[src/rtl/gpr_alu_sequencer.sv]
// gpr_alu_sequencer: single-issue operand sequencer and ALU in front of the
// 8x8 general purpose register file. It reads rs1 and then rs2 through the
// shared register-file port, computes the result, writes it back to rd, and
// pulses done.
module gpr_alu_sequencer #(
  parameter int WIDTH = 8,
  parameter int RBITS = 3
) (
  input  logic             clk,
  input  logic             reset,
  input  logic             start,
  input  logic [2:0]       opcode,
  input  logic [RBITS-1:0] rd,
  input  logic [RBITS-1:0] rs1,
  input  logic [RBITS-1:0] rs2,
  input  logic [WIDTH-1:0] readFromReg,
  output logic             read_en,
  output logic             write_en,
  output logic [RBITS-1:0] reg_num,
  output logic [WIDTH-1:0] writeToReg,
  output logic             busy,
  output logic             done,
  output logic [WIDTH-1:0] result,
  output logic             zero,
  output logic             carry
);

  typedef enum logic [2:0] {
    S_IDLE,
    S_RD_A,
    S_RD_B,
    S_LAT_B,
    S_EXEC,
    S_WB
  } state_t;

  typedef enum logic [2:0] {
    OP_ADD = 3'b000,
    OP_SUB = 3'b001,
    OP_AND = 3'b010,
    OP_OR  = 3'b011,
    OP_XOR = 3'b100,
    OP_MOV = 3'b101,
    OP_INC = 3'b110,
    OP_NOT = 3'b111
  } op_t;

  state_t           r_state;
  op_t              r_op;
  logic [RBITS-1:0] r_rd;
  logic [RBITS-1:0] r_rs2;
  logic [WIDTH-1:0] r_opa;
  logic [WIDTH-1:0] r_opb;
  logic [WIDTH-1:0] r_result;
  logic             r_zero;
  logic             r_carry;
  logic             r_done;
  logic             r_read_en;
  logic             r_write_en;
  logic [RBITS-1:0] r_reg_num;
  logic [WIDTH-1:0] r_wdata;

  logic [WIDTH:0]   w_sum;
  logic [WIDTH-1:0] w_res;
  logic             w_carry;

  // ALU: one extra bit on the sum carries the carry-out / borrow
  always_comb begin
    w_sum   = '0;
    w_res   = '0;
    w_carry = 1'b0;
    case (r_op)
      OP_ADD: begin
        w_sum   = {1'b0, r_opa} + {1'b0, r_opb};
        w_res   = w_sum[WIDTH-1:0];
        w_carry = w_sum[WIDTH];
      end
      OP_SUB: begin
        w_sum   = {1'b0, r_opa} - {1'b0, r_opb};
        w_res   = w_sum[WIDTH-1:0];
        w_carry = w_sum[WIDTH];
      end
      OP_AND: w_res = r_opa & r_opb;
      OP_OR:  w_res = r_opa | r_opb;
      OP_XOR: w_res = r_opa ^ r_opb;
      OP_MOV: w_res = r_opa;
      OP_INC: begin
        w_sum   = {1'b0, r_opa} + {{WIDTH{1'b0}}, 1'b1};
        w_res   = w_sum[WIDTH-1:0];
        w_carry = w_sum[WIDTH];
      end
      OP_NOT: w_res = ~r_opa;
      default: begin
        w_res   = '0;
        w_carry = 1'b0;
      end
    endcase
  end

  // Sequencer FSM; port strobes are registered one state ahead so they
  // appear exactly during the state they belong to
  always_ff @(posedge clk) begin
    if (reset) begin
      r_state    <= S_IDLE;
      r_op       <= OP_ADD;
      r_rd       <= '0;
      r_rs2      <= '0;
      r_opa      <= '0;
      r_opb      <= '0;
      r_result   <= '0;
      r_zero     <= 1'b0;
      r_carry    <= 1'b0;
      r_done     <= 1'b0;
      r_read_en  <= 1'b0;
      r_write_en <= 1'b0;
      r_reg_num  <= '0;
      r_wdata    <= '0;
    end else begin
      r_done     <= 1'b0;
      r_read_en  <= 1'b0;
      r_write_en <= 1'b0;
      r_reg_num  <= '0;
      r_wdata    <= '0;
      case (r_state)
        S_IDLE: begin
          if (start) begin
            // rs1 is only needed for the first read, issued right here
            r_op      <= op_t'(opcode);
            r_rd      <= rd;
            r_rs2     <= rs2;
            r_read_en <= 1'b1;
            r_reg_num <= rs1;
            r_state   <= S_RD_A;
          end
        end
        S_RD_A: begin
          r_read_en <= 1'b1;
          r_reg_num <= r_rs2;
          r_state   <= S_RD_B;
        end
        S_RD_B: begin
          r_opa   <= readFromReg;
          r_state <= S_LAT_B;
        end
        S_LAT_B: begin
          r_opb   <= readFromReg;
          r_state <= S_EXEC;
        end
        S_EXEC: begin
          r_result   <= w_res;
          r_zero     <= (w_res == '0);
          r_carry    <= w_carry;
          r_write_en <= 1'b1;
          r_reg_num  <= r_rd;
          r_wdata    <= w_res;
          r_state    <= S_WB;
        end
        S_WB: begin
          r_done  <= 1'b1;
          r_state <= S_IDLE;
        end
        default: r_state <= S_IDLE;
      endcase
    end
  end

  assign read_en    = r_read_en;
  assign write_en   = r_write_en;
  assign reg_num    = r_reg_num;
  assign writeToReg = r_wdata;
  assign busy       = (r_state != S_IDLE);
  assign done       = r_done;
  assign result     = r_result;
  assign zero       = r_zero;
  assign carry      = r_carry;

endmodule

[config.mk]
export PLATFORM = asap7
export DESIGN_NAME = gpr_alu_sequencer
export DESIGN_NICKNAME = d
export VERILOG_FILES = /design/src/rtl/gpr_alu_sequencer.sv
export SDC_FILE = /design/constraint.sdc
export NUM_CORES = 1
export LEC_CHECK = 0
export BUFFER_PORTS_ARGS = -buffer_cell BUFx4_ASAP7_75t_R
export CAP_MARGIN = 5
export CORE_ASPECT_RATIO = 1.5
export CORE_MARGIN = 1
export CORE_UTILIZATION = 25
export CORNER = TC
export CTS_BUF_LIST = BUFx8_ASAP7_75t_R
export DETAILED_ROUTE_END_ITERATION = 7
export PLACE_DENSITY = 0.5
export SLEW_MARGIN = 20
export SYNTH_ARGS = -nofsm -noshare
export SYNTH_HDL_FRONTEND = slang
export SYNTH_SLANG_ARGS = --single-unit
[constraint.sdc]
# times in ps, capacitances in fF
create_clock -name clk -period 980 [get_ports clk]
set_input_delay 98 -clock clk [delete_from_list [all_inputs] [get_ports clk]]
set_output_delay 98 -clock clk [all_outputs]
set_load 1 [all_outputs]
* Word level (Yosys, flattened, before mapping)
Cells that the tools add are included.
** Word-level totals
- Register bits :: 52
- Input port bits :: 23
- Logic and storage cells :: 51
** Cells by class
- Add/subtract/negate cells :: 3
- Eq/ne operators :: 13
- Mux-type cells :: 10
- Bitwise gates (word level) :: 5
- Reduce and logical (&&, ||, !) cells :: 6
** Operators with widths (number)
- $pmux W8 S8 :: 1
- $eq A3 B3 Y1 const B :: 6
- $pmux W3 S5 :: 1
- $eq A3 B2 Y1 const B :: 4
- $add A8 B1 Y9 const B :: 1
- $add A8 B8 Y9 :: 1
- $pmux W3 S3 :: 1
- $sub A8 B8 Y9 :: 1
- $and A8 B8 Y8 :: 1
- $logic_not A8 Y1 :: 1
- $not A8 Y8 :: 1
- $or A8 B8 Y8 :: 1
- $xor A8 B8 Y8 :: 1
- $eq A3 B1 Y1 const B :: 2
- $logic_not A3 Y1 :: 2
- $mux W3 :: 2
- $mux W1 :: 3
- $pmux W1 S3 :: 1
- $reduce_bool A3 Y1 :: 1
- $ne A2 B2 Y1 const B :: 1
- $pmux W1 S2 :: 1
- $reduce_and A2 Y1 :: 1
- $reduce_or A2 Y1 :: 1
- $not A1 Y1 :: 1

* Longest topological paths before layout
Gate-level depths: netlist of the first run.
- Depth after elaboration :: 3
- Gate-level depth with buffers :: 11
- Gate-level depth less buffers :: 10

* Worst setup path before layout of the first run
OpenSTA, ideal clock, no wires.
- Path type :: reg2reg
- From :: reg r_opa[0]
- To :: reg r_carry, in the netlist carry
- Library setup time :: 20.7 ps
- Arrival time :: 349.5 ps
- Data required time :: 959.3 ps
- Path slack :: 609.9 ps
- Stages on the path, launching flop included :: 12
- Buffers on the path :: 1
- Cell sequence :: DFFHQNx1 -> BUFx2 -> NOR2x1 -> FAx1 -> MAJx2 -> MAJx2 -> MAJx2 -> MAJx2 -> MAJx2 -> MAJx2 -> OA222x2 -> AOI21x1
** Between the ends
- Cells in the longest elaborated chain, start to end :: 2
- Elaborated cells between the ends (all ways) :: 4
- Those cells by class :: add/sub (3); mux (1)
** Ends and longest elaborated chain
- start, declared :: RTL line 52 : logic [WIDTH-1:0] r_opa;
- start signal, assigned :: RTL line 142 : r_opa <= readFromReg;
- $add A8 B1 Y9, or another cell as far along :: RTL line 88 : w_sum = {1'b0, r_opa} + {{WIDTH{1'b0}}, 1'b1};
- $pmux W1 S3 * :: RTL line 72 : case (r_op)
- end signal, assigned :: RTL line 152 : r_carry <= w_carry;
- end, declared :: RTL line 56 : logic r_carry;
Every way passes the cells marked *; elsewhere a longest branch is shown, timed or not.
A chain may end at the register's enable or synchronous reset.

* Worst setup path in the final report of the first run
- From :: reg r_op[0]
- To :: reg r_zero, in the netlist zero
** Between the ends
- Cells in the longest elaborated chain, start to end :: 3
- Elaborated cells between the ends (all ways) :: 10
- Those cells by class :: eq/ne (7); mux (1); reduce/logical (2)
** Ends and longest elaborated chain
- start, declared :: RTL line 49 : op_t r_op;
- start signal, assigned :: RTL line 128 : r_op <= op_t'(opcode);
- $eq A3 B3 Y1, or another cell as far along :: RTL line 72
- $pmux W8 S8 * :: RTL line 72
- $logic_not A8 Y1 * :: RTL line 151 : r_zero <= (w_res == '0);
- end signal, assigned :: RTL line 151
- end, declared :: RTL line 55 : logic r_zero;
Marks and branches as above.

==> results of run 1 <==
## registers in the layout, summed over array words and instances (netlist names)
signal	cells
done	1
result	8
reg_num	3
r_state	3
read_en	1
r_opa	8
r_rd	3
carry	1
writeToReg	8
write_en	1
r_opb	8
r_op	3
r_rs2	3
zero	1
## final cells by class
cell class	count	area, um2
multi-input combinational	281	30.5
tap	128	3.73
clock inverter	3	0.277
sequential	52	15.2
clock buffer	5	0.875
inverter	49	2.14
timing repair buffer	47	4.80
fill	935	142
## layer usage
layer	wire length, um	vias up	track usage, %
M1	-	1487	-
M2	395	2071	10.4
M3	650	165	12.4
M4	56	42	1.06
M5	56	0	2.26
M6	0	0	0
M7	0	-	0
## Yosys cell counts
cell / number
AND2x2: 16
OA222x2: 1
DFFHQNx1: 52
AO21x1: 26
AO221x1: 3
OR4x1: 7
OR5x1: 1
XNOR2x2: 10
MAJx2: 11
AND5x1: 1
OA22x2: 1
BUFx6f: 1
NAND3x1: 4
XNOR2x1: 1
BUFx2: 32
OA211x2: 39
OR3x1: 16
NOR3x1: 1
OR2x2: 13
XOR2x2: 9
OAI22x1: 9
BUFx3: 4
AND4x1: 3
AND3x1: 17
OAI21x1: 2
INVx1: 49
NOR2x1: 13
AO21x2: 1
OA31x2: 2
FAx1: 1
OA33x2: 1
AO32x1: 11
OA21x2: 13
AOI21x1: 4
NAND2x1: 39
AO22x1: 3
AO222x2: 2
## cells by family (layout without fill, tap and decap cells)
family,count (synthesis),after routing,share of synthesized area [%]
fa+ha+maj,12,12,3.25
compound gates,118,118,26.9
flops,52,52,29.9
buf+inv,86,104,9.81
xor+xnor,20,20,6.36
simple gates,131,131,23.7
## cell usage in the layout, fill, tap and decap left out, types with 2 or more instances in the layout
cell type | Yosys | layout
OA211x2 | 39 | 39
AND3x1 | 17 | 17
OR2x2 | 13 | 13
AO221x1 | 3 | 3
BUFx8 | 0 | 5
OA21x2 | 13 | 13
AND4x1 | 3 | 3
AO21x1 | 26 | 26
AO22x1 | 3 | 3
NAND2x1 | 39 | 39
NOR2x1 | 13 | 13
DFFHQNx1 | 52 | 52
OR4x1 | 7 | 7
AND2x2 | 16 | 16
OAI21x1 | 2 | 2
AO222x2 | 2 | 2
XNOR2x2 | 10 | 10
OA31x2 | 2 | 2
AO32x1 | 11 | 11
NAND3x1 | 4 | 4
INVx1 | 49 | 49
AOI21x1 | 4 | 4
MAJx2 | 11 | 11
OR3x1 | 16 | 16
OAI22x1 | 9 | 9
BUFx4 | 0 | 47
XOR2x2 | 9 | 9
## worst paths after layout
check | depth (start not counted) | from | slack [ps] | endpoint
min reg2reg | 1 | result[5] | 53 | result[5]
max | 7 | r_op[0] | 521 | zero
min | 1 | result[5] | 53 | result[5]
max reg2reg | 7 | r_op[0] | 521 | zero
## power by group through the flow
stage          Combinational (mW)  Clock, mW  Sequential [mW]
2_1_floorplan              0.0672          0           0.0739
6_report                   0.0674     0.0423           0.0802
5_1_grt                    0.0706     0.0449           0.0808
4_1_cts                    0.0677     0.0431           0.0802
3_3_place_gp               0.0674          0           0.0826
3_5_place_dp               0.0675          0           0.0827
==> flow_summary.yaml, run 1 <==
layout:
  final_core_util_pct: 28.8
  area_growth_pct: 13.5
  fin_area_um2: 57.5
  instances_no_fill: 565
  antenna_cells: 0
  layout.nets: 460
  drive_gt1_share_pct: 39.8
critical_path:
  critPathLaunchType: "register"
  worst-path-buf-inv: 1
  crit_top_cell: "AO221x1"
  timing.critical_path.cells: "INVx1 -> OA211x2 -> AO221x1 -> AO221x1 -> AO21x1 -> OR4x1 -> OAI22x1"
  worst_ep_required_time_ps: 1016
  path_class: "register to register"
  cpLargestDelayFamily: "compound AO/OA/AOI/OAI gates"
  cp_slowest_cell: "DFFHQNx1"
  cp.arrival_ps: 495
  crit_fanout: 25
  cpPeakStageDelay_ps: 134
  cp-end-kind: "register"
power:
  clkPwrFrac_pct: 22.3
  intPower_mw: 0.124
  powerDensity_nw_per_um2: 3300
  p_total_mw: 0.190
  irDropWorstVdd_mv: 0.775
  swShare_pct: 34.4
  power_frac_comb_pct: 35.5
  power_leakage_nw: 52.9
  p_sw_mw: 0.0654
  seqPwrFrac_pct: 42.2
cts:
  numCtsBuffers: 5
  cts_max_path_buffers: 2
  clk_pin_slew_worst_paths_ps: 22
  htree_levels: 2
  postCtsResizedCells: 0
  post-cts-setup-buffers: 0
  cts_tree: "done"
  hold_buffers: 0
  cts_root_buffer: "BUFx8"
  clock_latency_ps: 52
  cts.sinks: 52
flow_run:
  maxCapViolations: 0
grt:
  grt_pass1_vias: 3505
  track_usage_pct: 5.44
  grt_pass1_wl_um: 1820
  grt_overflow: 0
  grt_max_degree: 35
place:
  portBuffers: 47
  postPlaceCellArea_um2: 56.4
  gp_congestion: 0.570
  hpwlAfterDp_um: 900
  dp_slack_ps: 532
  dp_cells: 557
synth:
  netlist_instances: 419
  synth_cell_types: 37
  syn_area_um2: 50.7
  synth.yosys.seq_area_share_pct: 29.9
  syn-num-nets: 443
  syn_area_per_cell_um2: 0.121
  synth_top_area_share_pct: 29.9
  yosys_warnings: 1
  synth-seq-cells: 52
  synth_area_leaders: "DFFHQNx1, OA211x2, NAND2x1"
  yosys.area.top_type: "DFFHQNx1"
route:
  wire_per_inst_um: 2.05
  dr.pass1.iters: 4
  via_per_inst: 6.66
  dr.first_iter.drc_count: 135
  wirelength_um: 1160
  antenna_left: 0
  drc: 0
  vias: 3765
sta:
  whs_ps: 53.3
  period_share_pct: 46.9
  finalSetupTns_ps: 0
  finalSetupViolations: 0
  layout_setup_ws_ps: 521
  fin_crit_ps: 459
  hold_violations: 0
  rsz0062_at_grt: "false"
  timing.fmax_mhz: 2180
  finalClockSkew_ps: 3.95
  finalMaxSlewViolations: 0
  worstMarginPinSlew_ps: 209
  relSlewSlack_pct: 34.8
floorplanning:
  rows: 64
  die_width_um: 13.6
  io_pins: 48
  die-height_um: 19.4
  core_um2: 200
  start_util_pct: 25.4
  die_area_um2: 265
hold_path:
  hold_path_class: "register to register"
run_status:
  status: "completed"
(Power assumes the default switching activity.)
==> run 2: changes to the inputs <==
Settings changed: ABC_AREA from default to 1, PLACE_DENSITY 0.5 to 0.51.
Clock period 980 ps to 410 ps, I/O delays scaled along.
==> run 2 against run 1 <==
Critical path depth grew 4; flip-flop and latch count is the same; global-route usage shrank 0.46 points; non-clock buffer count grew 4; power grew 130%.
==> flow_summary.yaml, run 2 <==
run_status:
  status: "completed"
grt:
  grt_pass1_wl_um: 1730
  grt_max_degree: 30
  grt_pass1_vias: 3497
  grt_overflow: 0
  track_usage_pct: 4.98
route:
  dr.first_iter.drc_count: 44
  dr.pass1.iters: 3
  wl_m3_um: 573
  wire_per_inst_um: 1.69
  vias: 3602
  via_per_inst: 5.73
  wl_m4_um: 63
  drt-m2-wl_um: 402
  drc: 0
  wirelength_um: 1070
  antenna_left: 0
  highest_layer: "M5"
cts:
  htree_levels: 2
  post-cts-setup-buffers: 0
  numCtsBuffers: 5
  postCtsResizedCells: 0
  cts_max_path_buffers: 2
  cts_root_buffer: "BUFx8"
  cts.sinks: 52
  clock_latency_ps: 52
  clk_pin_slew_worst_paths_ps: 21
  hold_buffers: 0
  cts_tree: "done"
floorplanning:
  start_util_pct: 25.3
  core_um2: 212
  rows: 66
  io_pins: 48
  die-height_um: 19.9
  die_width_um: 14.0
  die_area_um2: 278
synth:
  netlist_instances: 460
  synth_ff_type: "DFFHQNx1"
  ys_async_sr_fraction_pct: 0
  syn_area_um2: 53.6
  synth_area_leaders: "DFFHQNx1, NAND2x1, NOR2x1"
  yosys.area.top_type: "DFFHQNx1"
  synth-xor-area-share_pct: 1.79
  synth_comb_area_leader: "simple AND/OR/NAND/NOR gates"
  synthTopCellsByCount: "INVx1, NAND2x1, DFFHQNx1, NOR2x1, OAI21x1"
  yosys_warnings: 1
  synth_cell_types: 36
  syn-num-nets: 484
  synth-adder-area-share_pct: 0.625
  synth.yosys.seq_area_share_pct: 28.3
  synth-seq-cells: 52
  synth_top_area_share_pct: 28.3
  yosys.area_share.simple_pct: 29.3
  yosysMostFrequentCell: "INVx1"
  synth_compound_area_share_pct: 28.6
  syn_area_per_cell_um2: 0.117
sta:
  hold_violations: 0
  finalSetupViolations: 0
  rsz0062_at_grt: "false"
  worstMarginPinSlew_ps: 145
  finalSetupTns_ps: 0
  timing.fmax_mhz: 2910
  finalMaxSlewViolations: 0
  layout_setup_ws_ps: 66.9
  fin_crit_ps: 343
  finalClockSkew_ps: 3.82
  relSlewSlack_pct: 54.8
  period_share_pct: 83.7
critical_path:
  r2r_end: "zero"
  cp.arrival_ps: 382
  crit_fanout: 9
  cpLargestDelayFamily: "simple AND/OR/NAND/NOR gates"
  reg2reg_slack_ps: 67
  timing.critical_path.cells: "INVx2 -> NAND2x1 -> AND2x2 -> AOI21x1 -> NAND2x1 -> NAND2x1 -> AND2x2 -> OAI21x1 -> NAND2x1 -> NAND2x2 -> OAI21x1"
  cp_slowest_cell: "DFFHQNx1"
  cp-end-kind: "register"
  r2r_cells: 11
  crit_top_cell: "NAND2x1"
  startpoint: "r_opa[2]"
  worst-path-buf-inv: 1
  worstReg2RegStart: "r_opa[2]"
  critPathLaunchType: "register"
  path_class: "register to register"
  crit_cells: 11
  worst_ep_required_time_ps: 449
  cpPeakStageDelay_ps: 92
power:
  power_leakage_nw: 56.4
  powerDensity_nw_per_um2: 7060
  irDropWorstVdd_mv: 1.70
layout:
  antenna_cells: 0
  area_growth_pct: 14.3
  drive_gt1_share_pct: 30.2
  fillers: 1030
  layout.nets: 520
  layout_commonest_cell: "INVx1"
  final_cell_mix: "INVx1, NAND2x1, DFFHQNx1"
place:
  gp_congestion: 0.560
  portBuffers: 47
  dp_slack_ps: 61.2
  hpwlAfterDp_um: 898
flow_run:
  maxCapViolations: 0
hold_path:
  hold_path_depth: 2
  hold_path_class: "input port to register"
  hp-start: "reset"
  hold_end: "read_en"
-- run 2: stage by stage --
stage                     util (%)  area (um2)  hold WS (ps)  power (mW)  cells
after floorplan                  -        53.6          37.5       0.328    460
after global placement        28.5        60.2          54.5       0.344    621
after CTS                     29.0        61.3          9.78       0.437    629
after detailed placement      28.5        60.2          54.2       0.345    621
after global routing          29.0        61.3          10.5       0.450    629
final                         29.0        61.3          9.25       0.433    629
-- run 2: report_power, final --
part           switching [mW]  total, mW  internal [mW]
registers              0.0168      0.182          0.165
logic                  0.0926      0.156         0.0635
clock network          0.0508     0.0947         0.0439
-- run 2: area by class of cell --
cell class / count / area, um2 / share of cell area [%]
Clock buffer: 5 / 0.875 / 1.43
Inverter: 82 / 3.70 / 6.04
Sequential cell: 52 / 15.2 / 24.7
Multi-Input combinational cell: 304 / 32.4 / 52.8
Clock inverter: 3 / 0.175 / 0.285
Timing Repair Buffer: 51 / 5.15 / 8.40
Tap cell: 132 / 3.85 / 6.28
-- run 2: cells by family after synthesis --
group	count (synthesis)
xor gates and xnor gates	6
buffers and inverters	104
DFF	52
and+or+nand+nor	163
adders and majority gates	2
AOI/OAI and AO/OA	133
-- run 2: worst register-to-register path: stages, from the launching register on --
cell and delay (ps):
DFFHQNx1 92, INVx2 39, NAND2x1 22, AND2x2 27
AOI21x1 29, NAND2x1 18, NAND2x1 18, AND2x2 25
OAI21x1 10, NAND2x1 26, NAND2x2 13, OAI21x1 12
-- run 2: worst max-delay path by stage --
stage	endpoint
2_1_floorplan	result[6]
3_3_place_gp	zero
3_5_place_dp	zero
4_1_cts	zero
5_1_grt	zero
6_report	zero
-- run 2: metal layers --
layer | global-route usage (%) | vias to the layer above
M2 | 10.0 | 1918
M1 | - | 1541
M4 | 1.63 | 18
M3 | 11.1 | 125
M6 | 0 | 0
M7 | 0 | -
M5 | 1.13 | 0
==> run 3: changes to the inputs <==
Settings changed: PLACE_DENSITY 0.51 to 0.5.
Clock period 410 ps to 332 ps, I/O delays scaled along.
==> run 3 against run 2 <==
Power up 29%; combinational power up 35%; critical path depth did not move; flip-flop and latch count unchanged; design area up 4.0%; setup slack lost 51 ps; clock-buffer cell count did not move; sequential share of layout area fell by 0.92 points; hold slack improved by 1.4 ps; first-iteration DRC count rose by 16%; sequential power grew 20%; clock power grew 37%; largest cell class unchanged.
==> flow_summary.yaml, run 3 (synthesis gave the netlist of run 2 again) <==
floorplanning:
  die-height_um: 19.9
  rows: 66
  die_width_um: 14.0
  start_util_pct: 25.3
  core_um2: 212
  io_pins: 48
  die_area_um2: 278
sta:
  period_share_pct: 95.2
  fin_crit_ps: 316
  timing.fmax_mhz: 3160
  finalClockSkew_ps: 4.06
  hold_violations: 0
  finalMaxSlewViolations: 0
  finalSetupViolations: 0
  relSlewSlack_pct: 53.0
  finalSetupTns_ps: 0
  rsz0062_at_grt: "false"
  worstMarginPinSlew_ps: 150
layout:
  antenna_cells: 0
  final_core_util_pct: 30.1
  layout.nets: 546
  drive_gt1_share_pct: 34.0
  layout_commonest_cell: "INVx1"
  final_cell_mix: "INVx1, NAND2x1, DFFHQNx1"
  area_growth_pct: 18.8
  fin_area_um2: 63.7
route:
  dr.first_iter.drc_count: 51
  antenna_left: 0
  via_per_inst: 5.61
  wirelength_um: 1120
  drt-m2-wl_um: 410
  drc: 0
  dr.pass1.iters: 2
  wire_per_inst_um: 1.71
  wl_m4_um: 60
  wl_m3_um: 624
  vias: 3673
hold_path:
  hold_path_class: "input port to register"
critical_path:
  cpPeakStageDelay_ps: 81
  worst-path-buf-inv: 2
  timing.critical_path.cells: "INVx3 -> FAx1 -> INVx1 -> NAND2x1 -> AOI21x1 -> AOI21x1 -> NOR2x1 -> OAI21x1 -> OAI21x1 -> NOR2x2 -> AO21x2"
  cpLargestDelayFamily: "compound AO/OA/AOI/OAI gates"
  cp_slowest_cell: "DFFHQNx1"
  path_class: "register to register"
  critPathLaunchType: "register"
  cp.arrival_ps: 356
  crit_fanout: 6
  worst_ep_required_time_ps: 372
  cp-end-kind: "register"
cts:
  post-cts-setup-buffers: 0
  cts.sinks: 52
  clock_latency_ps: 52
  cts_tree: "done"
  cts_root_buffer: "BUFx8"
  clk_pin_slew_worst_paths_ps: 22
  numCtsBuffers: 5
  cts_max_path_buffers: 2
  htree_levels: 2
power:
  power_leakage_nw: 61.2
  powerDensity_nw_per_um2: 8780
  irDropWorstVdd_mv: 2.17
place:
  postPlaceCellArea_um2: 62.4
  portBuffers: 47
  hpwlAfterDp_um: 958
  gp_congestion: 0.569
flow_run:
  maxCapViolations: 0
run_status:
  status: "completed"
grt:
  grt_max_degree: 30
  track_usage_pct: 5.15
  grt_pass1_wl_um: 1810
  grt_overflow: 0
  grt_pass1_vias: 3678
-- run 3: final timing paths --
check        slack, ps          to      start  cells after the start
max                 16   result[6]   r_opa[1]                     11
min                 11  reg_num[2]     rs1[2]                      3
max reg2reg         16   result[6]   r_opa[1]                     11
min reg2reg         54   result[7]  result[7]                      1
-- run 3: where the power goes --
group | internal (mW) | switching [mW] | total (mW)
sequential | 0.204 | 0.0155 | 0.219
combinational | 0.0879 | 0.123 | 0.211
clock | 0.0581 | 0.0720 | 0.130
-- run 3: metrics by stage --
| stage | worst slack (ps) | cells | hold WS [ps] | total power, mW |
|---|---|---|---|---|
| final | 15.9 | 655 | 10.6 | 0.560 |
| after global routing | 0.921 | 655 | 9.78 | 0.580 |
| after CTS | 12.5 | 654 | 0.585 | 0.566 |
| after detailed placement | 9.98 | 646 | 54.0 | 0.439 |
| after global placement | 12.0 | 646 | 54.1 | 0.437 |
| after floorplan | 37.2 | 460 | 29.7 | 0.405 |
-- run 3: cell type report --
cell class | count | area (um2)
Clock inverter | 3 | 0.335
Multi-Input combinational cell | 304 | 32.4
Fill cell | 1028 | 148
Sequential cell | 52 | 15.2
Clock buffer | 5 | 0.875
Timing Repair Buffer | 77 | 7.41
Inverter | 82 | 3.70
Tap cell | 132 | 3.85
-- run 3: tightest hold or removal path, cell delays in order --
cell and delay, ps:
BUFx4 22, NAND2x1 12, AOI21x1 10
-- run 3: metal layers --
metal  share of wire [%]  up-vias  track usage, %
M7                     0        -               0
M6                     0        0               0
M5                   2.4        0            1.19
M4                   5.3       23            1.40
M3                    56      113            12.0
M2                    37     1944            10.0
M1                     -     1593               -
-- run 3: what timing repair did --
item                                   CTS  global route
hold buffers                             0             1
endpoints found under the hold margin    0             1
setup endpoints to repair                0             1
gates resized for setup                  0             1
